<file path="src/rtl/ysyx_210184_trap_ctrl_if.sv">
// Fetch redirect / flush bundle between the trap sequencer and instruction fetch.
//   redirect_valid_o : trap sequencer requests a PC redirect
//   redirect_pc_o    : redirect target, word aligned, stable while valid
//   redirect_ready_i : fetch accepts the redirect
//   flush_o          : pipeline flush, high on the handshake cycle
// Modports: master = trap sequencer, slave = fetch.
interface ysyx_210184_trap_ctrl_if #(
  parameter int unsigned XLEN = 64
) ();
  logic            redirect_valid_o;
  logic [XLEN-1:0] redirect_pc_o;
  logic            redirect_ready_i;
  logic            flush_o;

  modport master (
    output redirect_valid_o,
    output redirect_pc_o,
    output flush_o,
    input  redirect_ready_i
  );

  modport slave (
    input  redirect_valid_o,
    input  redirect_pc_o,
    input  flush_o,
    output redirect_ready_i
  );
endinterface

</file>
<file path="src/rtl/ysyx_210184_trap_ctrl.sv">
// Trap sequencer between commit, the CSR file and instruction fetch.
// Qualifies pending machine interrupts (mtime > ext > software), waits for a
// committing instruction, pulses a one-hot take strobe to the CSR file, then
// redirects fetch to mtvec. ecall/mret redirect to mtvec/mepc directly.
// Ports:
//   clk, rst                       : clock, async active-high reset
//   MIE/MTIE/MEIE/MSIE             : mstatus.MIE and mie enables
//   mtime/ext/software_intr_i      : raw pending levels
//   inst_valid, is_ecall, is_mret  : commit-stage information
//   commit_next_pc_i               : next PC of the committing instruction
//   csr_mtvec_i, csr_mepc_i        : trap vector and exception PC
//   *_intr_enable_o, pc_intr_o     : take strobe and mepc value to the CSR file
//   stall_o                        : holds commit while a trap is sequenced
//   redir                          : fetch redirect handshake and flush
// Build option: YSYX_210184_EXT_INTR_SYNC_EN adds a 2-flop synchronizer on ext_intr_i.
module ysyx_210184_trap_ctrl #(
  parameter int unsigned XLEN = 64
) (
  input  logic            clk,
  input  logic            rst,
  input  logic            MIE,
  input  logic            MTIE,
  input  logic            MEIE,
  input  logic            MSIE,
  input  logic            mtime_intr_i,
  input  logic            ext_intr_i,
  input  logic            software_intr_i,
  input  logic            inst_valid,
  input  logic            is_ecall,
  input  logic            is_mret,
  input  logic [XLEN-1:0] commit_next_pc_i,
  input  logic [XLEN-1:0] csr_mtvec_i,
  input  logic [XLEN-1:0] csr_mepc_i,
  output logic            mtime_intr_enable_o,
  output logic            ext_intr_enable_o,
  output logic            software_intr_enable_o,
  output logic [XLEN-1:0] pc_intr_o,
  output logic            stall_o,
  ysyx_210184_trap_ctrl_if.master redir
);

  typedef enum logic [2:0] {StIdle, StArmed, StTake, StRedir, StSettle} state_e;

  localparam logic [XLEN-1:0] AlignMask = ~XLEN'(3);

  state_e          state_q, state_d;
  logic [2:0]      sel_q, sel_d;      // {mtime, ext, software}
  logic [XLEN-1:0] target_q, target_d;
  logic [XLEN-1:0] pc_intr_q, pc_intr_d;
  logic            ext_pend;
  logic [2:0]      qp, pick;
  logic            sync_evt;
  logic [XLEN-1:0] sync_tgt;

`ifdef YSYX_210184_EXT_INTR_SYNC_EN
  logic ext_meta_q, ext_sync_q;
  always_ff @(posedge clk or posedge rst) begin
    if (rst) begin
      ext_meta_q <= 1'b0;
      ext_sync_q <= 1'b0;
    end else begin
      ext_meta_q <= ext_intr_i;
      ext_sync_q <= ext_meta_q;
    end
  end
  assign ext_pend = ext_sync_q;
`else
  assign ext_pend = ext_intr_i;
`endif

  assign qp = {3{MIE}} & {mtime_intr_i & MTIE, ext_pend & MEIE, software_intr_i & MSIE};

  // Fixed priority, same order as mcause selection in the CSR file.
  always_comb begin
    pick = 3'b000;
    if (qp[2])      pick = 3'b100;
    else if (qp[1]) pick = 3'b010;
    else if (qp[0]) pick = 3'b001;
  end

  // ecall has precedence over mret if both were ever flagged together.
  assign sync_evt = inst_valid & (is_ecall | is_mret);
  assign sync_tgt = is_ecall ? csr_mtvec_i : csr_mepc_i;

  always_comb begin
    state_d   = state_q;
    sel_d     = sel_q;
    target_d  = target_q;
    pc_intr_d = pc_intr_q;
    unique case (state_q)
      StIdle: begin
        if (sync_evt) begin
          state_d  = StRedir;
          target_d = sync_tgt & AlignMask;
        end else if (|qp) begin
          state_d = StArmed;
          sel_d   = pick;
        end
      end
      StArmed: begin
        // Synchronous traps win; the interrupt is re-evaluated after SETTLE.
        if (sync_evt) begin
          state_d  = StRedir;
          target_d = sync_tgt & AlignMask;
          sel_d    = 3'b000;
        end else if (~|qp) begin
          state_d = StIdle;
          sel_d   = 3'b000;
        end else begin
          sel_d = pick;
          if (inst_valid) begin
            state_d   = StTake;
            pc_intr_d = commit_next_pc_i;
          end
        end
      end
      StTake: begin
        state_d  = StRedir;
        target_d = csr_mtvec_i & AlignMask;
      end
      StRedir: begin
        if (redir.redirect_ready_i) state_d = StSettle;
      end
      StSettle: begin
        state_d = StIdle;
        sel_d   = 3'b000;
      end
      default: state_d = StIdle;
    endcase
  end

  always_ff @(posedge clk or posedge rst) begin
    if (rst) begin
      state_q   <= StIdle;
      sel_q     <= 3'b000;
      target_q  <= '0;
      pc_intr_q <= '0;
    end else begin
      state_q   <= state_d;
      sel_q     <= sel_d;
      target_q  <= target_d;
      pc_intr_q <= pc_intr_d;
    end
  end

  // Outputs decode the registered state, so reset clears them immediately.
  assign mtime_intr_enable_o    = (state_q == StTake) & sel_q[2];
  assign ext_intr_enable_o      = (state_q == StTake) & sel_q[1];
  assign software_intr_enable_o = (state_q == StTake) & sel_q[0];
  assign pc_intr_o              = pc_intr_q;
  assign stall_o                = (state_q == StTake) | (state_q == StRedir) |
                                  (state_q == StSettle);
  assign redir.redirect_valid_o = (state_q == StRedir);
  assign redir.redirect_pc_o    = target_q;
  assign redir.flush_o          = (state_q == StRedir) & redir.redirect_ready_i;

endmodule

</file>
<file path="src/flat_wrapper.sv">
// flat-port wrapper written by rule: the top's interface ports become plain ports
module ysyx_210184_trap_ctrl_flat 
#(
  parameter int unsigned XLEN = 64
)
  (clk, rst, MIE, MTIE, MEIE, MSIE, mtime_intr_i, ext_intr_i, software_intr_i, inst_valid, is_ecall, is_mret, commit_next_pc_i, csr_mtvec_i, csr_mepc_i, mtime_intr_enable_o, ext_intr_enable_o, software_intr_enable_o, pc_intr_o, stall_o, redir_redirect_valid_o, redir_redirect_pc_o, redir_flush_o, redir_redirect_ready_i);
  ysyx_210184_trap_ctrl_if #(.XLEN(XLEN)) redir_i ();
  input  logic clk;
  input  logic rst;
  input  logic MIE;
  input  logic MTIE;
  input  logic MEIE;
  input  logic MSIE;
  input  logic mtime_intr_i;
  input  logic ext_intr_i;
  input  logic software_intr_i;
  input  logic inst_valid;
  input  logic is_ecall;
  input  logic is_mret;
  input  logic [XLEN-1:0] commit_next_pc_i;
  input  logic [XLEN-1:0] csr_mtvec_i;
  input  logic [XLEN-1:0] csr_mepc_i;
  output logic mtime_intr_enable_o;
  output logic ext_intr_enable_o;
  output logic software_intr_enable_o;
  output logic [XLEN-1:0] pc_intr_o;
  output logic stall_o;
  output wire logic [$bits(redir_i.redirect_valid_o)-1:0] redir_redirect_valid_o;
  output wire logic [$bits(redir_i.redirect_pc_o)-1:0] redir_redirect_pc_o;
  output wire logic [$bits(redir_i.flush_o)-1:0] redir_flush_o;
  input wire logic [$bits(redir_i.redirect_ready_i)-1:0] redir_redirect_ready_i;
  assign redir_redirect_valid_o = redir_i.redirect_valid_o;
  assign redir_redirect_pc_o = redir_i.redirect_pc_o;
  assign redir_flush_o = redir_i.flush_o;
  assign redir_i.redirect_ready_i = redir_redirect_ready_i;
  ysyx_210184_trap_ctrl #(.XLEN(XLEN)) u_core (.clk(clk), .rst(rst), .MIE(MIE), .MTIE(MTIE), .MEIE(MEIE), .MSIE(MSIE), .mtime_intr_i(mtime_intr_i), .ext_intr_i(ext_intr_i), .software_intr_i(software_intr_i), .inst_valid(inst_valid), .is_ecall(is_ecall), .is_mret(is_mret), .commit_next_pc_i(commit_next_pc_i), .csr_mtvec_i(csr_mtvec_i), .csr_mepc_i(csr_mepc_i), .mtime_intr_enable_o(mtime_intr_enable_o), .ext_intr_enable_o(ext_intr_enable_o), .software_intr_enable_o(software_intr_enable_o), .pc_intr_o(pc_intr_o), .stall_o(stall_o), .redir(redir_i));
endmodule
</file>
<file path="config.mk">
export PLATFORM = asap7
export DESIGN_NAME = ysyx_210184_trap_ctrl_flat
export DESIGN_NICKNAME = d
export VERILOG_FILES = /design/src/rtl/ysyx_210184_trap_ctrl_if.sv /design/src/rtl/ysyx_210184_trap_ctrl.sv /design/src/flat_wrapper.sv
export SDC_FILE = /design/constraint.sdc
export NUM_CORES = 1
export LEC_CHECK = 0
export ABC_AREA = 1
export BUFFER_PORTS_ARGS = -buffer_cell BUFx2_ASAP7_75t_R
export CAP_MARGIN = 20
export CORE_UTILIZATION = 35
export CORNER = BC
export CTS_CLUSTER_SIZE = 16
export DETAILED_ROUTE_END_ITERATION = 12
export GPL_ROUTABILITY_DRIVEN = 0
export PLACE_DENSITY_LB_ADDON = 0.05
export SLEW_MARGIN = 25
export SYNTH_ARGS = -nofsm -noshare
export SYNTH_HDL_FRONTEND = slang
export SYNTH_SLANG_ARGS = --single-unit
</file>
<file path="constraint.sdc">
# times in ps, capacitances in fF
create_clock -name clk -period 720 [get_ports clk]
set_input_delay 36 -clock clk [delete_from_list [all_inputs] [get_ports clk]]
set_output_delay 36 -clock clk [all_outputs]
set_load 5 [all_outputs]
</file>
==> flow_summary_export.csv, run 1 <==
group,metric,value,unit
status,status,"finished, final reports clean",
pwr,power.switching,830,uW
die,placementRows,64,
clock_tree,numCtsBuffers,17,
sta,whs,0.135,ps
sta,setup_ws,422,ps
critical_path,cp_top_family,"compound AO/OA/AOI/OAI gates",
place,port_buffers,332,
route,wire_per_inst,1.67,um
route,drc,0,
route,drtIter0Drc,172,
final_layout,area_delta_synth_final,44.9,%
critical_path,cpPeakStageDelay,69,ps
clock_tree,path_clk_slew,12,ps
synth,yosysTopAreaCellShare,46.9,%
critical_path,cpMaxStageDelayCell,"AO21x2",
critical_path,crit_end,"u_core.redir.redirect_pc_o[51]",
clock_tree,clk_latency,61,ps
synth,synthFlopType,"DFFASRHQNx1",
global_route,grt-ovfl-total,0,
route,first_pass_iters,4,
synth,synth_commonest_cells,"INVx1 (205), DFFASRHQNx1 (132), AO21x1 (129), OAI21x1 (70), AND3x1 (69)",
final_layout,layout-drive-gt1-share,40.3,%
critical_path,reg2regPathDepth,5,
synth,synth-warning-count,1,
critical_path,worstPathMaxFanout,66,
critical_path,crit_type,"reg -> reg",
final_layout,final_util,51.4,%
critical_path,rr_endpoint,"u_core.redir.redirect_pc_o[51]",
clock_tree,clk_root_buffer_cell,"BUFx4",
synth,synth.yosys.seq_area_share,46.9,%
die,dieArea,379,um^2
die,core_area,300,um^2
synth,synth_cells,815,
pwr,pwr-share-clk,15.5,%
route,vias_per_cell,5.59,
die,die_w,19.5,um
sta,finalSetupViolCount,0,
synth,synth.distinct_cells,23,
critical_path,end_kind,"flop",
route,vias,8790,
synth,syn_area,107,um^2
synth,synth_largest_area_cell,"DFFASRHQNx1",
die,ios,339,
critical_path,critPathLaunchType,"flop",
synth,synth_area_leaders,"DFFASRHQNx1 (47%), AO21x1 (11%), INVx1 (8.4%)",
die,initial_core_util,35.5,%
critical_path,worstSetupPathDepth,5,
critical_path,path_buf_inv,1,
critical_path,cp.required,767,ps
sta,skew,3.55,ps
die,fp.dieH,19.5,um
pwr,internal_power,1.03,mW
global_route,grt_max_degree,68,
final_layout,fillers,1708,
sta,finalCritPeriodShare,41.4,%
global_route,track_usage,8.53,%
critical_path,crit_chain,"AND2x4 > AO21x2 > BUFx3 > NOR2x1 > AO21x1",
global_route,grt_first_pass_wirelength,4190,um
sta,finalSetupTns,0,ps
clock_tree,clock_path_buffers,2,
route,ant_nets,0,
final_layout,diodes,0,
sta,slew_headroom,40.6,%
sta,slew_violations,0,
sta,worst-slew-pin-transition,190,ps
pwr,swShare,44.6,%
clock_tree,cts_num_sinks,132,
clock_tree,htree_levels,4,
sta,rsz0062_at_grt,"no",
pwr,leakage,73.7,nW
sta,fmax,3.35,GHz
synth,ys_ff_latch,132,
global_route,grt_pass1_vias,8556,
critical_path,arrival,345,ps
critical_path,r2r-start,"u_core.state_q[2]",
sta,hold_violations,0,
pwr,p_per_area,12100,nW/um^2
synth,synth.most_common_cell,"INVx1",
final_layout,nets,1637,
place,hpwl,1920,um
pwr,p_comb_share,55.6,%
flow_run,cap_violations,0,
synth,ys_async_sr_fraction,100,%
route,drt_wl_total,2630,um
sta,fin_crit,298,ps
pwr,peakVddDrop,2.73,mV
critical_path,critPathLaunch,"u_core.state_q[2]",
pwr,power_frac_seq,29.0,%
place,post-place-ws,360,ps
clock_tree,cts_tree,"built",
synth,avgSynthCellArea,0.131,um^2
critical_path,reg2reg_slack,422,ps
worst_hold_path,hp-class,"in -> async",
==> worst min path at each step <==
stage          slack [ps]                             end  cells after the start
2_1_floorplan          37            u_core.pc_intr_o[34]                      2
3_3_place_gp           49            u_core.pc_intr_o[63]                      3
3_5_place_dp           49            u_core.pc_intr_o[58]                      3
4_1_cts               0.4  u_core.redir.redirect_pc_o[60]                      3
5_1_grt               0.2  u_core.redir.redirect_pc_o[48]                      3
6_report              0.1            u_core.pc_intr_o[23]                      2
==> layer usage <==
layer  wire length (um)  global-route usage, %  vias up  part of all wire (%)
M4                  253                   3.71      181                   9.6
M5                  176                   3.65        0                   6.7
M7                    0                      0        -                     0
M1                    -                      -     3577                     -
M6                    0                      0        0                     0
M2                 1020                   18.6     4537                    39
M3                 1170                   16.1      495                    45
==> registers in the layout, indices dropped and copies added, names as in the netlist <==
register                    cells
u_core.pc_intr_o               64
u_core.redir.redirect_pc_o     62
u_core.sel_q                    3
u_core.state_q                  3
==> cell usage in the layout, fill, tap and decap left out, drive strengths merged <==
cell type / instances
AOI21: 3
NAND2: 71
OAI21: 70
OA21: 1
CKINVDC: 2
AND3: 69
BUF: 534
TIEHI: 132
DFFASRHQN: 132
NAND3: 9
NOR2: 67
TIELO: 2
AND2: 7
AO21: 129
INV: 216
==> cells by family (layout without fill, tap and decap cells) <==
family,count (synthesis),in the layout,synth area share [%]
other,2,134,0.0820
DFF,132,132,46.9
buffers and inverters,255,752,13.9
and+or+nand+nor,223,223,20.5
AOI/OAI and AO/OA,203,203,18.7
==> cell type report <==
type / instances / area, um^2 / share of cell area, %
Multi-Input combinational cell: 426 / 41.7 / 27.0
Tie cell: 134 / 5.86 / 3.79
Sequential cell: 132 / 50.0 / 32.4
Inverter: 206 / 9.05 / 5.86
Clock buffer: 19 / 3.83 / 2.48
Timing Repair Buffer: 515 / 38.7 / 25.1
Tap cell: 128 / 3.73 / 2.42
Clock inverter: 12 / 1.55 / 1.00
==> power by group through the flow <==
stage	clock (mW)	combinational, mW	sequential [mW]
2_1_floorplan	0	0.803	0.542
3_3_place_gp	0	1.01	0.546
3_5_place_dp	0	1.02	0.546
4_1_cts	0.293	1.04	0.541
5_1_grt	0.302	1.08	0.547
6_report	0.288	1.04	0.540
==> stage by stage <==
stage,power [mW],std cells,cell area (um^2)
after CTS,1.88,1565,154
final,1.86,1572,155
after global routing,1.93,1572,155
after global placement,1.56,1363,135
after floorplan,1.35,947,112
after detailed placement,1.57,1365,136
==> worst register-to-register path: cells and delay by family, from the launching register on <==
kind	cells	stage delay (ps)
buf+inv	1	66
compound gates	2	88
flops	1	57
simple gates	2	73
==> what timing repair did <==
action / 4_1_cts / 5_1_grt
hold endpoints to repair: 104 / 5
hold buffers: 169 / 5
resized for setup: 0 / 0
setup buffers: 0 / 0
(Power assumes the default switching activity.)
==> run 2, diff against run 1 <==
- clock period: 720 -> 300 ps (I/O delays scaled with it)
==> flow_summary_export.csv, run 2 (same netlist as run 1, synthesis figures left out) <==
group,metric,value,unit
status,status,"finished, final reports clean",
sta,finalCritPeriodShare,92.3,%
sta,fin_crit,277,ps
pwr,leakage,89.8,nW
clock_tree,numCtsBuffers,17,
pwr,peakVddDrop,6.43,mV
sta,slew_headroom,56.9,%
clock_tree,path_clk_slew,12,ps
route,drtIter0Drc,211,
die,initial_core_util,35.5,%
final_layout,final_util,59.7,%
global_route,grt_pass1_vias,9278,
worst_hold_path,hp-class,"in -> reg",
final_layout,largest_register_ffs,64,
clock_tree,cts_tree,"built",
final_layout,layout-drive-gt1-share,51.7,%
sta,fmax,3.61,GHz
place,port_buffers,332,
clock_tree,clock_path_buffers,2,
route,first_pass_iters,4,
place,hpwl,1950,um
die,placementRows,64,
final_layout,nets,1976,
critical_path,critPathLaunchType,"flop",
global_route,track_usage,8.98,%
die,ios,339,
final_layout,seq_area,50.0,um^2
die,fp.dieH,19.5,um
final_layout,layout_common_cells,"BUFx2 (837), INVx1 (204), DFFASRHQNx1 (132), TIEHIx1 (132), AO21x1 (128)",
route,ant_nets,0,
route,dr_wl_m4,296,um
critical_path,arrival,324,ps
final_layout,layout_commonest_cell,"BUFx2",
clock_tree,htree_levels,4,
sta,hold_violations,0,
critical_path,cp.required,347,ps
route,vias_per_cell,5.38,
clock_tree,cts_num_sinks,132,
route,vias,10300,
sta,finalSetupViolCount,0,
route,wl_m3,1370,um
route,wire_per_inst,1.51,um
critical_path,end_kind,"flop",
final_layout,area_delta_synth_final,68.3,%
global_route,grt_max_degree,79,
sta,finalSetupTns,0,ps
route,wl_m2,1040,um
clock_tree,clk_root_buffer_cell,"BUFx4",
route,drc,0,
die,die_w,19.5,um
critical_path,worstPathMaxFanout,72,
clock_tree,clk_latency,62,ps
pwr,p_per_area,28000,nW/um^2
global_route,grt_first_pass_wirelength,4400,um
route,drt_wl_total,2880,um
global_route,grt-ovfl-total,0,
die,dieArea,379,um^2
flow_run,cap_violations,0,
final_layout,fillers,1829,
sta,rsz0062_at_grt,"no",
critical_path,crit_type,"reg -> reg",
sta,worst-slew-pin-transition,138,ps
final_layout,diodes,0,
final_layout,multi_input_area,41.9,um^2
sta,skew,3.94,ps
die,core_area,300,um^2
sta,slew_violations,0,
run 2: changes by cell type in the layout (fill, tap and decap cells not counted):
cell          change
BUFx3             +9
INVx3             -1
INVx4             +1
INVx5             -5
BUFx2           +331
BUFx12            +2
CKINVDCx5p33      -2
BUFx16f           -4
BUFx8             +3
BUFx24            +2
BUFx6f            +3
AND2x6            +1
run 2: power by group:
part	switching, mW	internal (mW)	leakage, nW
Sequential	0.170	1.13	14.9
Combinational	1.65	1.34	69.9
Clock	0.272	0.469	5.00
run 2: cell type report:
class,count,area share (%)
Clock buffer,27,2.81
Inverter,206,5.04
Tie cell,134,3.27
Timing Repair Buffer,853,35.3
Multi-Input combinational cell,427,23.4
Sequential cell,132,27.9
Clock inverter,5,0.227
Tap cell,128,2.08
run 2: worst max-delay path, stage by stage (launching register included):
cell and delay (ps):
DFFASRHQNx1 55, AND2x6 28, NAND2x2 12, NOR2x2 14
NAND3x2 20, BUFx24 24, BUFx24 25, NAND2x2 12
OAI21x1 8, BUFx2 17
run 2: timing repair:
| action | in CTS | in global routing |
|---|---|---|
| hold endpoints to repair | 163 | 63 |
| hold buffers | 283 | 219 |
| setup buffers | 0 | 6 |
| setup endpoints to repair | 0 | 29 |
| gates resized for setup | 0 | 1 |
run 2: final timing paths:
kind                       cells past startpoint                             end  slack (ps)         startpoint
max                                            9            u_core.pc_intr_o[38]          23  u_core.state_q[1]
min                                            5  u_core.redir.redirect_pc_o[14]           2     csr_mepc_i[14]
max reg2reg                                    9            u_core.pc_intr_o[38]          23  u_core.state_q[1]
min reg2reg                                    3                 u_core.sel_q[2]          52    u_core.sel_q[2]
max in group asynchronous                      6            u_core.pc_intr_o[40]         243                rst
min in group asynchronous                      6            u_core.pc_intr_o[14]          10                rst
run 2: metal layers:
layer / vias to the layer above / track usage, % / share of wire, %
M1: 4257 / - / -
M2: 5271 / 18.8 / 36
M3: 568 / 17.4 / 48
M4: 188 / 4.11 / 10
M5: 0 / 3.84 / 6.0
M6: 0 / 0 / 0
M7: - / 0 / 0
run 2: stage by stage:
stage               std cells  setup WS (ps)  cell area, um^2  power, mW  hold slack (ps)
finish                   1912           23.0              180       5.03             2.20
global route             1912           1.89              180       5.21           0.0604
CTS                      1685           27.6              162       4.75            -23.9
detailed placement       1370           46.1              136       3.74             28.3
global placement         1370           46.5              136       3.73             27.9
floorplan                 947           39.1              112       3.23             15.6
